File: src/rtl/shift_pkg.sv
// Shared types and constants for the execute-stage shift arbiter.
package shift_pkg;

    localparam int SH_W = 32;

    typedef enum logic [2:0] {
        LSL = 3'd0,
        LSR = 3'd1,
        ASR = 3'd2,
        ROR = 3'd3,
        RRX = 3'd4
    } shift_op_t;

    typedef struct packed {
        logic            id;
        logic [SH_W-1:0] data;
        logic            cout;
        logic            err;
    } shift_rsp_t;

endpackage

File: src/rtl/rot_right.sv
// Combinational 32-bit rotate-right by a 5-bit amount.
module rot_right (
    input  logic [31:0] data,
    input  logic [4:0]  amt,
    output logic [31:0] result
);

    logic [63:0] dbl_s;

    // Rotating the doubled word right leaves the rotated value in the low half.
    always_comb begin
        dbl_s  = {data, data} >> amt;
        result = dbl_s[31:0];
    end

endmodule

File: src/rtl/shift_arbiter.sv
// Round-robin arbiter sharing one barrel rotator between the operand-2 path
// (requester 0) and the load/store offset path (requester 1). ARM shift
// semantics are built from the rotation with masks, sign fill and carry select.
module shift_arbiter
    import shift_pkg::*;
#(
    parameter int DW = 32,
    parameter int AW = 8
) (
    input  logic          clk,
    input  logic          rst,
    input  logic [1:0]    req_valid,
    output logic [1:0]    req_ready,
    input  logic [2:0]    req_op0,
    input  logic [2:0]    req_op1,
    input  logic [AW-1:0] req_amt0,
    input  logic [AW-1:0] req_amt1,
    input  logic [DW-1:0] req_data0,
    input  logic [DW-1:0] req_data1,
    input  logic          req_cin0,
    input  logic          req_cin1,
    output logic          rsp_valid,
    input  logic          rsp_ready,
    output logic          rsp_id,
    output logic [DW-1:0] rsp_data,
    output logic          rsp_cout,
    output logic          rsp_err
);

    logic          last_grant_r;
    logic          rsp_valid_r;
    shift_rsp_t    rsp_r;

    logic [1:0]    grant_s;
    logic          can_accept_s;
    logic          accept_s;
    logic          sel_s;

    logic [2:0]    op_s;
    logic [AW-1:0] amt_s;
    logic [DW-1:0] d_s;
    logic          c_s;

    logic [4:0]    lo_s;
    logic [4:0]    rot_amt_s;
    logic [DW-1:0] rot_s;
    logic [DW-1:0] lmask_s;
    logic [DW-1:0] rmask_s;
    logic [DW-1:0] fill_s;
    logic          amt_zero_s;
    logic          amt_lt32_s;
    logic          amt_eq32_s;
    shift_rsp_t    next_s;

    // Grant: single requester wins outright; on conflict the one not served last wins.
    always_comb begin
        grant_s = 2'b00;
        if (req_valid == 2'b11) begin
            if (last_grant_r) begin
                grant_s = 2'b01;
            end else begin
                grant_s = 2'b10;
            end
        end else begin
            grant_s = req_valid;
        end
    end

    // Accept only when the response slot is free or draining this cycle, never in reset.
    always_comb begin
        can_accept_s = !rsp_valid_r || rsp_ready;
        if (rst || !can_accept_s) begin
            req_ready = 2'b00;
        end else begin
            req_ready = grant_s;
        end
        accept_s = |(req_valid & req_ready);
        sel_s    = grant_s[1];
    end

    // Operand mux in front of the shared rotator.
    always_comb begin
        if (sel_s) begin
            op_s  = req_op1;
            amt_s = req_amt1;
            d_s   = req_data1;
            c_s   = req_cin1;
        end else begin
            op_s  = req_op0;
            amt_s = req_amt0;
            d_s   = req_data0;
            c_s   = req_cin0;
        end
    end

    // Left shifts rotate right by (32-n) mod 32; everything else rotates by n mod 32.
    always_comb begin
        lo_s       = amt_s[4:0];
        amt_zero_s = (amt_s == {AW{1'b0}});
        amt_lt32_s = (amt_s < AW'(32));
        amt_eq32_s = (amt_s == AW'(32));
        if (op_s == 3'(LSL)) begin
            rot_amt_s = 5'd0 - lo_s;
        end else begin
            rot_amt_s = lo_s;
        end
        lmask_s = {DW{1'b1}} << lo_s;
        rmask_s = {DW{1'b1}} >> lo_s;
        fill_s  = {DW{d_s[DW-1]}};
    end

    rot_right u_rot (
        .data   (d_s),
        .amt    (rot_amt_s),
        .result (rot_s)
    );

    // Result and carry-out selection for each opcode and amount range.
    always_comb begin
        next_s = '{id: sel_s, data: {SH_W{1'b0}}, cout: c_s, err: 1'b0};
        case (op_s)
            LSL: begin
                if (amt_zero_s) begin
                    next_s.data = d_s;
                    next_s.cout = c_s;
                end else if (amt_lt32_s) begin
                    next_s.data = rot_s & lmask_s;
                    next_s.cout = d_s[rot_amt_s];
                end else if (amt_eq32_s) begin
                    next_s.data = {SH_W{1'b0}};
                    next_s.cout = d_s[0];
                end else begin
                    next_s.data = {SH_W{1'b0}};
                    next_s.cout = 1'b0;
                end
            end
            LSR: begin
                if (amt_zero_s) begin
                    next_s.data = d_s;
                    next_s.cout = c_s;
                end else if (amt_lt32_s) begin
                    next_s.data = rot_s & rmask_s;
                    next_s.cout = d_s[lo_s - 5'd1];
                end else if (amt_eq32_s) begin
                    next_s.data = {SH_W{1'b0}};
                    next_s.cout = d_s[DW-1];
                end else begin
                    next_s.data = {SH_W{1'b0}};
                    next_s.cout = 1'b0;
                end
            end
            ASR: begin
                if (amt_zero_s) begin
                    next_s.data = d_s;
                    next_s.cout = c_s;
                end else if (amt_lt32_s) begin
                    next_s.data = (rot_s & rmask_s) | (fill_s & ~rmask_s);
                    next_s.cout = d_s[lo_s - 5'd1];
                end else begin
                    next_s.data = fill_s;
                    next_s.cout = d_s[DW-1];
                end
            end
            ROR: begin
                if (amt_zero_s) begin
                    next_s.data = d_s;
                    next_s.cout = c_s;
                end else begin
                    // A multiple of 32 leaves rot_s == d_s, so bit 31 is d[31] as required.
                    next_s.data = rot_s;
                    next_s.cout = rot_s[DW-1];
                end
            end
            RRX: begin
                next_s.data = {c_s, d_s[DW-1:1]};
                next_s.cout = d_s[0];
            end
            default: begin
                next_s.data = {SH_W{1'b0}};
                next_s.cout = c_s;
                next_s.err  = 1'b1;
            end
        endcase
    end

    // Response register and round-robin pointer; both move only on an accepted request.
    always_ff @(posedge clk) begin
        if (rst) begin
            rsp_valid_r  <= 1'b0;
            rsp_r        <= '{id: 1'b0, data: {SH_W{1'b0}}, cout: 1'b0, err: 1'b0};
            last_grant_r <= 1'b1;
        end else if (accept_s) begin
            rsp_valid_r  <= 1'b1;
            rsp_r        <= next_s;
            last_grant_r <= sel_s;
        end else if (rsp_ready) begin
            rsp_valid_r  <= 1'b0;
        end else begin
            rsp_valid_r  <= rsp_valid_r;
        end
    end

    assign rsp_valid = rsp_valid_r;
    assign rsp_id    = rsp_r.id;
    assign rsp_data  = rsp_r.data;
    assign rsp_cout  = rsp_r.cout;
    assign rsp_err   = rsp_r.err;

endmodule

File: config.mk
export PLATFORM = asap7
export DESIGN_NAME = shift_arbiter
export DESIGN_NICKNAME = d
export VERILOG_FILES = /design/src/rtl/shift_pkg.sv /design/src/rtl/rot_right.sv /design/src/rtl/shift_arbiter.sv
export SDC_FILE = /design/constraint.sdc
export NUM_CORES = 1
export LEC_CHECK = 0
export BUFFER_PORTS_ARGS = -buffer_cell BUFx2_ASAP7_75t_R
export CAP_MARGIN = 40
export CORE_UTILIZATION = 65
export CORNER = WC
export CTS_CLUSTER_SIZE = 25
export DETAILED_ROUTE_END_ITERATION = 8
export GPL_ROUTABILITY_DRIVEN = 1
export GPL_TIMING_DRIVEN = 0
export PLACE_DENSITY = 0.86
export SLEW_MARGIN = 0
export SYNTH_ARGS = -nofsm -noshare
export SYNTH_HDL_FRONTEND = slang
export SYNTH_SLANG_ARGS = --single-unit
File: constraint.sdc
# times in ps, capacitances in fF
create_clock -name clk -period 1280 [get_ports clk]
set_clock_uncertainty 15 [all_clocks]
set_input_delay 128 -clock clk [delete_from_list [all_inputs] [get_ports clk]]
set_output_delay 128 -clock clk [all_outputs]
set_load 1 [all_outputs]
Yosys cells after proc, flatten, opt, wreduce, memory -nomap -nowiden. Index checks and enable logic that the tools add are counted.

Register bits: 37. Output and inout port bits: 38. Bits of input ports: 93.

Shift-type cells: 3. Eq/ne operators: 6. $lt $le $gt $ge: 3. Reduce and logical (&&, ||, !) cells: 9. Add/subtract/negate cells: 2. Multiplexer cells: 25. Bitwise operators: 6.

Operators with widths (number): 33-bit two-way mux (7); 33-bit case mux with 5 select lines (1); 32-bit AND (3); 64-bit by 5-bit right shift with 32-bit output (1); 32-bit two-way mux (1); 32-bit inverter (1); 32-bit OR (1); 32-bit by 5-bit left shift with 32-bit output (first input constant) (1); 32-bit by 5-bit right shift with 32-bit output (first input constant) (1); 5-bit by 6-bit < comparator with 1-bit output (second input constant) (2); 1-bit binary-select mux with 5-bit select (2); 8-bit by 6-bit equality test with 1-bit output (second input constant) (1); 8-bit zero test (1); 8-bit by 6-bit < comparator with 1-bit output (second input constant) (1); 1-bit two-way mux (8); 8-bit two-way mux (1); 3-bit by 2-bit equality test with 1-bit output (second input constant) (2); 2-bit two-way mux (3); 5-bit two-way mux (1); 5-bit OR reduction (1); 1-bit by 5-bit subtractor with 5-bit output (first input constant) (1); 5-bit by 1-bit subtractor with 5-bit output (second input constant) (1); 3-bit by 1-bit equality test with 1-bit output (second input constant) (1); 3-bit equality test (second input constant) (1); 8 further kinds (10).

Logic depth before layout (Yosys ltp). Gate-level depths: netlist of run 1.

Depth in word-level cells: 11. Depth in mapped cells: 15. Mapped depth without buffers: 10.

By module. From an unflattened synthesis of run 1, not the netlist that was laid out.

Cell total of the unflattened synthesis: 1120. Area, all modules: 120.110 um^2.

By module, submodules not included: shift_arbiter (area each 80.044 um^2, cells an instance 758, times used 1); rot_right (area each 40.066 um^2, cells an instance 362, times used 1).

Worst setup path before layout of run 1. Ideal clock, no wire load.

Kind: input to register. Start point: input req_amt1[0]. End point: register rsp_r (netlist bit rsp_data[1]). Required time: 1257.1 ps. Path buffers: 5. Setup slack: 571.1 ps. Stages on the path: 15. Arrival: 686.0 ps. Path through: BUFx6f -> NOR2x1 -> OA211x2 -> AO21x1 -> BUFx6f -> OR4x1 -> BUFx6f -> BUFx12f -> AND3x1 -> AOI21x1 -> AOI21x1 -> AO32x1 -> AO221x1 -> OA211x2 -> BUFx6f.

Word-level cells in the longest chain between the ends: 9. Elaborated cells between the ends (all ways): 21. Those cells by class: 1 x add/sub; 1 x order compare; 3 x shift; 10 x mux; 5 x bitwise; 1 x reduce/logical.

RTL lines: start, declared (line shift_arbiter.sv:17) `input logic [AW-1:0] req_amt1,`; 8-bit two-way mux (*) (line shift_arbiter.sv:83) `if (sel_s) begin`; 1-bit by 5-bit subtractor with 5-bit output (line shift_arbiter.sv:103) `rot_amt_s = 5'd0 - lo_s;`; 5-bit two-way mux (line shift_arbiter.sv:102) `if (op_s == 3'(LSL)) begin`; 64-bit by 5-bit right shift with 32-bit output (line rot_right.sv:12) `dbl_s = {data, data} >> amt;`; 32-bit AND (line shift_arbiter.sv:142, shift_arbiter.sv:157); 32-bit OR (line shift_arbiter.sv:157) `next_s.data = (rot_s & rmask_s) | (fill_s & ~rmask_s);`; 33-bit two-way mux (line shift_arbiter.sv:156) `end else if (amt_lt32_s) begin`; 33-bit two-way mux (line shift_arbiter.sv:153) `if (amt_zero_s) begin`; 33-bit case mux with 5 select lines (*) (line shift_arbiter.sv:121) `case (op_s)`; end signal, assigned (line shift_arbiter.sv:190) `rsp_r <= '{id: 1'b0, data: {SH_W{1'b0}}, cout: 1'b0, err: 1'b0};`; end signal, assigned (line shift_arbiter.sv:194) `rsp_r <= next_s;`; end, declared (line shift_arbiter.sv:32) `shift_rsp_t rsp_r;`.

Mark *: on every way between the ends. The rest lies on a longest branch, timed or not. A chain may end at the register's enable or synchronous reset.

Worst setup path after layout of run 1.
Start point: register last_grant_r. End point: register rsp_r (netlist bit rsp_data[26]).

Word-level cells in the longest chain between the ends: 11. Elaborated cells between the ends (all ways): 33. Those cells by class: 1 x add/sub; 1 x order compare; 4 x eq/ne; 3 x shift; 15 x mux; 6 x bitwise; 3 x reduce/logical.

RTL lines: start, declared (line shift_arbiter.sv:30) `logic last_grant_r;`; start signal, assigned (line shift_arbiter.sv:195) `last_grant_r <= sel_s;`; 2-bit two-way mux (*) (line shift_arbiter.sv:59) `if (last_grant_r) begin`; 2-bit two-way mux (*) (line shift_arbiter.sv:58) `if (req_valid == 2'b11) begin`; 8-bit two-way mux / 3-bit two-way mux (equally long branches) (line shift_arbiter.sv:83); 1-bit by 5-bit subtractor with 5-bit output / 3-bit zero test (equally long branches) (line shift_arbiter.sv:103, shift_arbiter.sv:102, shift_arbiter.sv:121); 5-bit two-way mux (line shift_arbiter.sv:102); 64-bit by 5-bit right shift with 32-bit output (line rot_right.sv:12); 32-bit AND (line shift_arbiter.sv:142, shift_arbiter.sv:157); 32-bit OR (line shift_arbiter.sv:157); 33-bit two-way mux (line shift_arbiter.sv:156); 33-bit two-way mux (line shift_arbiter.sv:153); 33-bit case mux with 5 select lines (line shift_arbiter.sv:121).

Marks and branches as above.

==> results of run 1 <==
## cells by family (layout without fill, tap and decap cells)
| logic type | after synthesis | count (layout) |
|---|---|---|
| AOI/OAI and AO/OA | 453 | 453 |
| and+or+nand+nor | 425 | 425 |
| buffers and inverters | 198 | 333 |
| DFF | 37 | 37 |
| xor gates and xnor gates | 8 | 8 |
## power groups by stage
| stage | Sequential [mW] | Clock, mW | Combinational [mW] |
|---|---|---|---|
| global placement | 0.0330 | 0 | 0.130 |
| detailed placement | 0.0331 | 0 | 0.131 |
| CTS | 0.0320 | 0.0194 | 0.131 |
| global route | 0.0321 | 0.0203 | 0.138 |
| floorplan | 0.0330 | 0 | 0.104 |
| finish | 0.0320 | 0.0194 | 0.135 |
## area by class of cell
cell class	count	area share (%)
repair buffers	127	7.10
flip-flops and latches	37	8.28
multi-input cells	886	71.2
clock inverters	1	0.0783
well taps	98	2.19
clock buffers	7	0.638
plain buffers	126	8.11
inverters	72	2.43
## worst max path at each step
| stage | startpoint | cells after the start | to |
|---|---|---|---|
| global route | last_grant_r | 13 | rsp_data[26] |
| finish | last_grant_r | 13 | rsp_data[26] |
| detailed placement | req_valid[0] | 14 | rsp_data[22] |
| CTS | last_grant_r | 13 | rsp_data[26] |
| global placement | req_valid[0] | 14 | rsp_data[22] |
| floorplan | req_amt1[0] | 15 | rsp_data[1] |
## layout by cell type (no fill, tap or decap), types with 2 or more instances in the layout
master | Yosys | routed
BUFx4 | 0 | 5
AND2x2 | 83 | 83
OR4x1 | 9 | 9
BUFx12f | 2 | 2
NAND2x1 | 63 | 63
AO21x1 | 126 | 126
DFFHQNx1 | 37 | 37
XNOR2x2 | 8 | 8
BUFx2 | 91 | 218
NAND3x2 | 3 | 3
BUFx3 | 24 | 24
NAND3x1 | 7 | 7
OA31x2 | 4 | 4
AO221x1 | 66 | 66
OR3x1 | 123 | 123
AND3x1 | 57 | 57
BUFx6f | 9 | 9
AOI21x1 | 30 | 30
AO211x2 | 3 | 3
AOI221x1 | 10 | 10
AND4x1 | 22 | 22
NOR3x1 | 5 | 5
OA211x2 | 60 | 60
NOR2x1 | 29 | 29
OA21x2 | 92 | 92
AO32x1 | 28 | 28
OAI21x1 | 13 | 13
AO22x1 | 7 | 7
AOI22x1 | 2 | 2
AOI211x1 | 8 | 8
OR2x2 | 20 | 20
INVx1 | 71 | 71
## registers in the layout, summed over array words and instances (netlist names)
register,flops
rsp_err,1
rsp_valid,1
rsp_cout,1
last_grant_r,1
rsp_data,32
rsp_id,1
## through the flow
stage,util [%],instances,hold WS (ps)
floorplan,-,1121,70.7
global placement,73.0,1346,75.1
detailed placement,73.0,1346,75.1
CTS,73.6,1354,57.2
global route,73.6,1354,57.2
finish,73.6,1354,58.5
## layer usage
| layer | vias up | GRT usage [%] | wire (um) |
|---|---|---|---|
| M7 | - | 0 | 0 |
| M6 | 0 | 0 | 6 |
| M4 | 272 | 7.42 | 837 |
| M2 | 6104 | 41.7 | 1060 |
| M1 | 4441 | - | - |
| M3 | 1785 | 38.5 | 1810 |
| M5 | 9 | 7.44 | 289 |
## critical path: stages, from the launching register on
cell and delay (ps):
DFFHQNx1 86, BUFx6f 38, OAI21x1 69, BUFx3 69, BUFx2 59, OR3x1 36
AND4x1 69, AND3x1 48, AOI21x1 28, AO22x1 54, AOI221x1 38, AO221x1 62
OA211x2 42, BUFx3 24
==> results.txt, run 1 <==
----------------------------------------------------
[Drt]
  Final antenna-violating net count ... 0
  1st-iter DRT viols ... 491
  Post-DR vias/cell ... 9.31
  Wire length per cell ... 2.95 um
  DR pass1 iterations ... 4
  Via count ... 12611
  DRC violations left ... 0
  Detailed Route WL ... 4000 um

[STA]
  Max Transition Viols Final ... 0
  Hold violation total from the final report ... 0
  Actual transition at the worst max-transition pin ... 159 ps
  Timing-limited maximum frequency ... 1310 MHz
  Tmin final ... 762 ps
  Fin crit share ... 59.6%
  PnR worst setup slack ... 518 ps
  Post-route setup TNS ... 0 ps
  Worst-case headroom to the max-slew limit ... 50.2%
  Setup repair after global routing missed its margin ... false
  Setup-violating endpoint count in the final report ... 0

[Clock tree]
  Setup bufs post-CTS ... 0
  H-Tree Depth ... 2
  Root buffer cell ... BUFx4
  Cts-stage hold buffer count ... 0
  Number of clock buffers inserted by TritonCTS ... 5
  Clock sink count ... 37
  Number of buffers on the longest clock path ... 2
  Clock insertion delay at the later pin of the skew report ... 85 ps
  TritonCTS clock tree ... built
  Number of instances resized during post-cts repair ... 0
  Clock-pin slew on the worst setup and hold paths ... 37 ps

[Floorplan]
  Placeable Area ... 177 um^2
  Ports ... 131
  Vertical die dimension ... 15.4 um
  Effective utilization at floorplan ... 66.2%
  Die footprint ... 238 um^2
  Die Span X ... 15.4 um
  Floorplan row count ... 49

[Finish]
  Fillers ... 1002
  Multi-input logic area ... 92.7 um^2
  Final instance area ... 130 um^2
  Area growth syn-to-layout ... 11.1%
  N_diodes ... 0
  Fraction of layout instances using a drive strength above 1 ... 43.2%
  Final-stage net count ... 1348
  Sequential standard cell area ... 10.8 um^2

[Logic synthesis]
  Top-area cell type share of the netlist area ... 9.40%
  Mapped Nets ... 1214
  Portion of the post-synthesis area used by sequential elements ... 9.20%
  Synthesized flop and latch total ... 37
  Number of distinct library cell variants in the gate-level netlist after synthesis ... 40
  Proportion of register bits with asynchronous set or reset after synthesis ... 0%
  Area of the mapped netlist ... 117 um^2
  Number of warning messages in the yosys log ... 1
  Post-synth top cells ... 126 x AO21x1, 123 x OR3x1, 92 x OA21x2
  Mean Syn Cell Area ... 0.105 um^2
  Top area cells in the synthesized netlist ... AO21x1 9.4%, DFFHQNx1 9.2%, OR3x1 9.2%
  Post-synthesis share of cell area spent on full adders, half adders and majority gates ... 0%
  Synthesized netlist cell count ... 1121
  Compound-cell area share of the yosys netlist ... 44.5%
  Main combinational cell family by area after synthesis ... compound AO/OA/AOI/OAI gates
  Most instantiated flip-flop cell in the synthesis netlist ... DFFHQNx1
  Most frequent cell after synthesis ... AO21x1
  Post-synthesis share of cell area spent on xor and xnor gates ... 1.09%
  Library cell with the largest summed area after synthesis ... AO21x1
  Simple-gate share of the synthesized area ... 33.5%

[Pwr]
  Relative contribution of the clock network to total power ... 10.4%
  Leak Pwr ... 1540 nW
  Combinational power share ... 72.4%
  Fraction of power spent switching nets ... 44.5%
  Max VDD drop ... 0.000429 V
  Power per unit of standard cell area ... 1430 nW/um^2
  Reported net switching power ... 82.8 uW
  Sequential cell fraction of total power ... 17.2%
  Internal power ... 102 uW
  Sum of internal, switching and leakage power ... 186 uW

[Min path]
  Worst hold path class ... in2reg
  WHS Path Cells ... 2
  Sink of the worst hold path ... rsp_valid
  Worst Hold Launch ... rst

[Placement]
  Dpl hpwl ... 3310 um
  RePlAce Congestion ... 0.667
  Worst slack, placed ... 464 ps
  Buffers added on ports ... 127
  Total cell area at the placement stage ... 129 um^2

[Global routing]
  Largest net degree at the start of global routing ... 13
  Via count of the first global-routing pass ... 10714
  Sum of overflow across all layers after global routing ... 0
  Overall fraction of global-route tracks in use ... 19.5%
  First-pass GRT wire length ... 5880 um

[Setup path]
  Setup slack of the worst register-to-register path ... 518 ps
  Type of the worst setup path ... reg2reg
  Max Fanout on Critical Path ... 10
  Number of cells on the worst reg-to-reg path ... 13
  Kind of launch point of the worst setup path ... flip-flop
  Worst setup EP type ... flip-flop
  Reg-to-reg critical path startpoint ... last_grant_r
  Arrival @ worst endpoint ... 814 ps
  R2R Path End ... rsp_data[26]
  Endpoint required time on the critical path ... 1332 ps

[Job]
  Max Cap Violations ... 0

[Run status]
  Status ... finished clean

----------------------------------------------------
Power figures use the tool's default switching activity.
==> inputs of run 2 (changes only) <==
--- a/config.mk
+++ b/config.mk
@@ -7,13 +7,13 @@
 export LEC_CHECK = 0
 export BUFFER_PORTS_ARGS = -buffer_cell BUFx2_ASAP7_75t_R
 export CAP_MARGIN = 40
-export CORE_UTILIZATION = 65
+export CORE_UTILIZATION = 60
 export CORNER = WC
 export CTS_CLUSTER_SIZE = 25
 export DETAILED_ROUTE_END_ITERATION = 8
 export GPL_ROUTABILITY_DRIVEN = 1
 export GPL_TIMING_DRIVEN = 0
-export PLACE_DENSITY = 0.86
+export PLACE_DENSITY = 0.8
 export SLEW_MARGIN = 0
 export SYNTH_ARGS = -nofsm -noshare
 export SYNTH_HDL_FRONTEND = slang
==> constraint.sdc (replaced) <==
# times in ps, capacitances in fF
create_clock -name clk -period 750 [get_ports clk]
set_clock_uncertainty 15 [all_clocks]
set_input_delay 75 -clock clk [delete_from_list [all_inputs] [get_ports clk]]
set_output_delay 75 -clock clk [all_outputs]
set_load 1 [all_outputs]
==> results.txt, run 2 (synthesis results as in run 1) <==
----------------------------------------------------
[STA]
  Timing-limited maximum frequency ... 1360 MHz (+3.5%)
  Setup-violating endpoint count in the final report ... 0 (unchanged)
  Setup repair after global routing missed its margin ... false
  Actual transition at the worst max-transition pin ... 169 ps (+9.31 ps)
  Max Transition Viols Final ... 0 (unchanged)
  Tmin final ... 736 ps (-26.1 ps)
  Hold violation total from the final report ... 0 (unchanged)
  Worst hold slack ... 7.87 ps (-50.6 ps)
  Worst-case headroom to the max-slew limit ... 47.3% (-2.9 points)
  Fin crit share ... 98.2% (+39 points)

[Drt]
  Wire length per cell ... 2.98 um (+0.90%)
  DRC violations left ... 0 (unchanged)
  Post-DR vias/cell ... 9.21 (-1.1%)
  1st-iter DRT viols ... 426 (-13%)
  Detailed Route WL ... 4060 um (+1.4%)
  DR pass1 iterations ... 4 (unchanged)
  Final antenna-violating net count ... 0 (unchanged)
  Via count ... 12538 (-0.58%)

[Clock tree]
  Number of clock buffers inserted by TritonCTS ... 5 (unchanged)
  TritonCTS clock tree ... built
  Number of buffers on the longest clock path ... 2 (unchanged)
  Cts-stage hold buffer count ... 0 (unchanged)
  Clock-pin slew on the worst setup and hold paths ... 36 ps (about the same)
  H-Tree Depth ... 2 (unchanged)
  Clock insertion delay at the later pin of the skew report ... 84 ps (about the same)
  Root buffer cell ... BUFx4
  Number of instances resized during post-cts repair ... 0 (unchanged)
  Clock sink count ... 37 (unchanged)
  Setup bufs post-CTS ... 0 (unchanged)

[Floorplan]
  Die Span X ... 16.0 um (+3.6%)
  Floorplan row count ... 51 (+4.1%)
  Ports ... 131 (unchanged)
  Effective utilization at floorplan ... 61.1% (-5.1 points)
  Placeable Area ... 192 um^2 (+8.3%)
  Vertical die dimension ... 16.0 um (+3.6%)
  Die footprint ... 255 um^2 (+7.2%)

[Pwr]
  Power per unit of standard cell area ... 2420 nW/um^2 (+70%)
  Max VDD drop ... 0.000738 V (+72%)
  Leak Pwr ... 1540 nW (+0.18%)

[Setup path]
  Cell family contributing the most delay on the critical path ... compound AO/OA/AOI/OAI gates
  Worst setup EP type ... flip-flop
  List of cells traversed by the critical path ... BUFx6f, OA211x2, AOI21x1, BUFx2, AO31x2, BUFx6f, AND3x1, AOI21x1, AO22x1, AOI221x1, AO221x1, OA211x2, BUFx3
  Worst path slowest cell ... DFFHQNx1
  CP peak stage delay ... 85 ps (about the same)
  Endpoint required time on the critical path ... 802 ps (-530 ps)
  Kind of launch point of the worst setup path ... flip-flop
  Number of buffer and inverter stages on the critical path ... 4 (unchanged)
  Type of the worst setup path ... reg2reg
  Max Fanout on Critical Path ... 11 (+1)
  Arrival @ worst endpoint ... 788 ps (-26 ps)

[Placement]
  Dpl hpwl ... 3350 um (+1.2%)
  RePlAce Congestion ... 0.665 (-0.20%)
  Buffers added on ports ... 127 (unchanged)

[Finish]
  Most common cell after layout, fill and taps aside ... BUFx2
  N_diodes ... 0 (unchanged)
  Final-stage net count ... 1351 (+0.22%)
  Flip-flop count of the largest register after layout ... 32 (unchanged)
  Area growth syn-to-layout ... 11.5%
  Core Util, Final ... 68.1% (-5.4 points)
  Fraction of layout instances using a drive strength above 1 ... 43.2% (+0.056 points)
  Top library cells by usage in the layout, fill and taps aside ... 220 x BUFx2, 126 x AO21x1, 123 x OR3x1

[Run status]
  Status ... finished clean

[Global routing]
  Via count of the first global-routing pass ... 10617 (-0.91%)
  First-pass GRT wire length ... 5910 um (+0.53%)
  Overall fraction of global-route tracks in use ... 18.3% (-1.2 points)
  Sum of overflow across all layers after global routing ... 0 (unchanged)
  Largest net degree at the start of global routing ... 13 (unchanged)

[Job]
  Max Cap Violations ... 0 (unchanged)

[Min path]
  Worst hold path class ... in2reg

----------------------------------------------------
[run 2: layer usage]
layer  track usage (%)  up-vias  wire (um)
M7               0.463        -         11
M6              0.0245        4          5
M5                6.75        8        250
M4                6.77      222        770
M3                35.7     1531       1860
M2                39.6     6324       1160
M1                   -     4449          -
[run 2: cell type report]
type                       count  area [um^2]
multi-input combinational    887         92.9
inverter                      72         3.16
timing repair buffer         129         9.40
clock inverter                 1        0.102
fill                        1181         61.1
tap                          102         2.97
sequential                    37         10.8
buffer                       126         10.6
clock buffer                   7        0.831
[run 2: worst paths after layout]
check,slack (ps),cells past startpoint,endpoint,from
worst max-delay path,14,13,rsp_data[26],last_grant_r
worst min-delay path,8,2,rsp_valid,rst
worst max register to register,14,13,rsp_data[26],last_grant_r
worst min register to register,76,1,rsp_data[2],rsp_data[2]
[run 2: worst reg2reg max path, stage delays in order (launching register included)]
cell and delay, ps:
DFFHQNx1 85, BUFx6f 39, OA211x2 56, AOI21x1 39, BUFx2 62, AO31x2 69
BUFx6f 56, AND3x1 49, AOI21x1 30, AO22x1 57, AOI221x1 37, AO221x1 62
OA211x2 42, BUFx3 24
[run 2: stage by stage]
stage               cells  power, mW  worst slack, ps  cell area (um^2)  TNS [ps]
floorplan            1121      0.233             86.0               117         0
detailed placement   1350      0.280            -15.2               130     -97.7
global route         1361      0.324             4.42               131         0
global placement     1350      0.278            -10.9               130     -50.5
finish               1361      0.317             13.7               131         0
CTS                  1358      0.311             6.00               130         0
[run 2: power by group]
group | leakage [nW] | switching, mW | internal, mW | total [mW]
sequential | 102 | 0.00143 | 0.0530 | 0.0545
combinational | 1420 | 0.123 | 0.105 | 0.230
clock | 16.1 | 0.0164 | 0.0164 | 0.0328
total | 1540 | 0.141 | 0.174 | 0.317
==> inputs of run 3 (changes only) <==
--- a/config.mk
+++ b/config.mk
@@ -17,4 +17,6 @@
 export SLEW_MARGIN = 0
 export SYNTH_ARGS = -nofsm -noshare
 export SYNTH_HDL_FRONTEND = slang
+export SYNTH_HIERARCHICAL = 1
+export SYNTH_MINIMUM_KEEP_SIZE = 0
 export SYNTH_SLANG_ARGS = --single-unit
==> constraint.sdc (replaced) <==
# times in ps, capacitances in fF
create_clock -name clk -period 750 [get_ports clk]
set_clock_uncertainty 15 [all_clocks]
set_input_delay 75 -clock clk [delete_from_list [all_inputs] [get_ports clk]]
set_output_delay 75 -clock clk [all_outputs]
set_load 10 [all_outputs]
==> results.txt, run 3 <==
----------------------------------------------------
[Drt]
  M4 WL ... 924 um (+20%)
  Routed length on M2 ... 1110 um (-4.4%)
  Via count ... 13060 (+4.2%)
  1st-iter DRT viols ... 584 (+37%)
  Wire length per cell ... 2.93 um (-1.7%)
  Post-DR vias/cell ... 9.26 (+0.47%)
  DRC violations left ... 0 (unchanged)
  Final antenna-violating net count ... 0 (unchanged)
  Routed wire length on M3 ... 1840 um (-0.97%)
  Detailed Route WL ... 4140 um (+1.9%)
  DR pass1 iterations ... 5 (+1)

[Placement]
  Buffers added on ports ... 129 (+1.6%)
  Dpl hpwl ... 3150 um (-5.9%)
  Instance count after placement with tap cells included ... 1353 (+0.22%)
  Total cell area at the placement stage ... 133 um^2 (+2.9%)
  RePlAce Congestion ... 0.698 (+4.9%)
  Worst slack, placed ... -276 ps (-261 ps)

[Clock tree]
  Cts-stage hold buffer count ... 0 (unchanged)
  Clock sink count ... 37 (unchanged)
  Clock-pin slew on the worst setup and hold paths ... 37 ps (+2 ps)
  H-Tree Depth ... 2 (unchanged)
  TritonCTS clock tree ... built
  Number of clock buffers inserted by TritonCTS ... 5 (unchanged)
  Clock insertion delay at the later pin of the skew report ... 83 ps (about the same)
  Number of buffers on the longest clock path ... 2 (unchanged)
  Root buffer cell ... BUFx4

[Finish]
  Flip-flop count of the largest register after layout ... 32 (unchanged)
  Final-stage net count ... 1399 (+3.6%)
  Top library cells by usage in the layout, fill and taps aside ... 274 x BUFx2, 143 x OA211x2, 97 x AO21x1
  Fraction of layout instances using a drive strength above 1 ... 56.5% (+13 points)
  Fillers ... 1064 (-9.9%)
  N_diodes ... 0 (unchanged)
  Final cell count without fillers ... 1411 (+3.7%)
  Most common cell after layout, fill and taps aside ... BUFx2
  Final instance area ... 142 um^2 (+8.4%)
  Area growth syn-to-layout ... 18.0%

[STA]
  Setup repair after global routing missed its margin ... true
  PnR worst setup slack ... -147 ps (-161 ps)
  Tmin final ... 897 ps (+161 ps)
  Timing-limited maximum frequency ... 1110 MHz (-18%)
  Fin crit share ... 120% (+21 points)
  Max Transition Viols Final ... 0 (unchanged)
  Setup-violating endpoint count in the final report ... 33 (+33)
  Worst-case headroom to the max-slew limit ... 47.0% (-0.25 points)
  Actual transition at the worst max-transition pin ... 169 ps (+0.786 ps)
  Hold violation total from the final report ... 0 (unchanged)

[Logic synthesis]
  Most frequent cell after synthesis ... BUFx2
  Mapped Nets ... 1213 (-0.082%)
  Library cell with the largest summed area after synthesis ... OA211x2
  Number of warning messages in the yosys log ... 33 (+32)
  Area of the mapped netlist ... 120 um^2 (+2.4%)
  Top area cells in the synthesized netlist ... OA211x2 14%, BUFx2 9.3%, DFFHQNx1 9.0%
  Most instantiated flip-flop cell in the synthesis netlist ... DFFHQNx1
  Top-area cell type share of the netlist area ... 13.9% (+4.5 points)
  Proportion of register bits with asynchronous set or reset after synthesis ... 0% (unchanged)
  Portion of the post-synthesis area used by sequential elements ... 8.98% (-0.22 points)
  Synthesized netlist cell count ... 1120 (-0.089%)
  Post-synth top cells ... 154 x BUFx2, 143 x OA211x2, 104 x AO21x1
  Mean Syn Cell Area ... 0.107 um^2 (+2.5%)
  Number of distinct library cell variants in the gate-level netlist after synthesis ... 42 (+5.0%)
  Synthesized flop and latch total ... 37 (unchanged)

[Setup path]
  Type of the worst setup path ... reg2reg
  Number of cells on the worst reg-to-reg path ... 20 (+7)
  Kind of launch point of the worst setup path ... flip-flop
  Max Fanout on Critical Path ... 6 (-5)
  Endpoint required time on the critical path ... 814 ps (+12 ps)
  Arrival @ worst endpoint ... 961 ps (+173 ps)
  Worst setup EP type ... flip-flop

[Pwr]
  Internal power ... 216 uW (+24%)
  Max VDD drop ... 0.00116 V (+57%)
  Leak Pwr ... 1730 nW (+12%)
  Relative contribution of the clock network to total power ... 9.7% (-0.7 points)
  Reported net switching power ... 180 uW (+27%)
  Fraction of power spent switching nets ... 45.2% (+0.67 points)
  Sequential cell fraction of total power ... 13.6% (-3.6 points)
  Power per unit of standard cell area ... 2800 nW/um^2 (+16%)
  Combinational power share ... 76.8% (+4.4 points)

[Floorplan]
  Floorplan row count ... 52 (+2.0%)
  Die footprint ... 261 um^2 (+2.1%)
  Placeable Area ... 198 um^2 (+3.1%)
  Ports ... 131 (unchanged)
  Vertical die dimension ... 16.1 um (+1.1%)
  Effective utilization at floorplan ... 60.7% (-0.43 points)
  Die Span X ... 16.1 um (+1.1%)

[Run status]
  Status ... finished, violations left
  Violations in the final reports ... setup timing

[Job]
  Max Cap Violations ... 0 (unchanged)

[Global routing]
  Largest net degree at the start of global routing ... 14 (+1)
  Via count of the first global-routing pass ... 11145 (+5.0%)
  First-pass GRT wire length ... 5980 um (+1.2%)
  Overall fraction of global-route tracks in use ... 18.0% (-0.27 points)
  Sum of overflow across all layers after global routing ... 0 (unchanged)

[Min path]
  WHS Path Cells ... 2 (unchanged)
  Worst hold path class ... in2reg

----------------------------------------------------
run 3: changes by cell type after synthesis, sizes merged, moves of 23 or more:
cell	previous run	this run
INV	72	99
AO221	66	43
AND3	57	30
OA211	60	143
OA33	0	30
AOI211	8	48
OR3	123	55
AND2	84	44
BUF	126	183
OA21	92	59
run 3: logic make-up (layout without fill, tap and decap cells):
family,Yosys count,in the layout,synth area share [%]
AO/OA/AOI/OAI,511,511,52.0
XOR/XNOR,7,7,0.935
buffers and inverters,282,469,15.8
flip-flops,37,37,8.98
AND/OR/NAND/NOR,283,283,22.3
run 3: what timing repair did:
action                                 CTS  global route
cloned                                   3             0
setup endpoints to repair               33            33
pin swaps                              114            54
endpoints found under the hold margin    0             0
setup buffers                           73            21
resized for setup                      106            21
run 3: cell type report:
type	instances	area [um^2]	area share, %
inverter	99	4.77	3.36
tap	104	3.03	2.14
multi-input combinational	801	91.5	64.5
buffer	138	12.7	8.93
timing repair inverter	1	0.0583	0.0412
sequential	37	10.8	7.61
clock inverter	2	0.175	0.123
timing repair buffer	223	17.8	12.6
clock buffer	6	0.948	0.669
run 3: path summary, 6_finish.rpt:
kind / start / end / slack, ps
setup / recovery: last_grant_r / rsp_data[0] / -147
hold / removal: rst / rsp_data[5] / 8
setup reg to reg: last_grant_r / rsp_data[0] / -147
hold reg to reg: rsp_id / rsp_id / 77
run 3: worst max-delay path: stages (launching register included):
cell	delay, ps
DFFHQNx1	91
BUFx6f	35
INVx4	10
AO21x2	45
BUFx6f	35
AO21x2	47
BUFx6f	33
AOI21x1	23
OR2x6	44
INVx8	17
BUFx12f	31
BUFx6f	26
NAND2x2	17
OA21x2	38
AOI211x1	37
OA33x2	69
OA211x2	62
OA211x2	60
AO221x1	47
AO221x1	48
OA211x2	56
run 3: power by group through the flow:
stage	Sequential [mW]	Combinational [mW]	Clock (mW)
finish	0.0539	0.305	0.0383
global route	0.0540	0.310	0.0398
CTS	0.0539	0.291	0.0383
detailed placement	0.0557	0.279	0
global placement	0.0557	0.277	0
floorplan	0.0556	0.232	0
run 3: metal layers:
metal / vias to the layer above / track usage, % / share of wire, %
M3: 1738 / 35.4 / 45
M4: 312 / 9.84 / 22
M1: 4566 / - / -
M2: 6412 / 37.4 / 27
M6: 2 / 0 / 0.44
M5: 30 / 5.23 / 5.7
M7: - / 0.240 / 0.12
run 3: through the flow:
stage | utilization, % | setup TNS, ps | hold slack (ps) | power [mW]
after floorplan | - | -2859 | 73.9 | 0.287
after global placement | 67.4 | -5833 | 76.5 | 0.333
after detailed placement | 67.4 | -6010 | 77.7 | 0.334
after CTS | 70.8 | -3110 | 9.67 | 0.383
after global routing | 71.6 | -3995 | 8.27 | 0.403
final | 71.6 | -3524 | 8.38 | 0.397
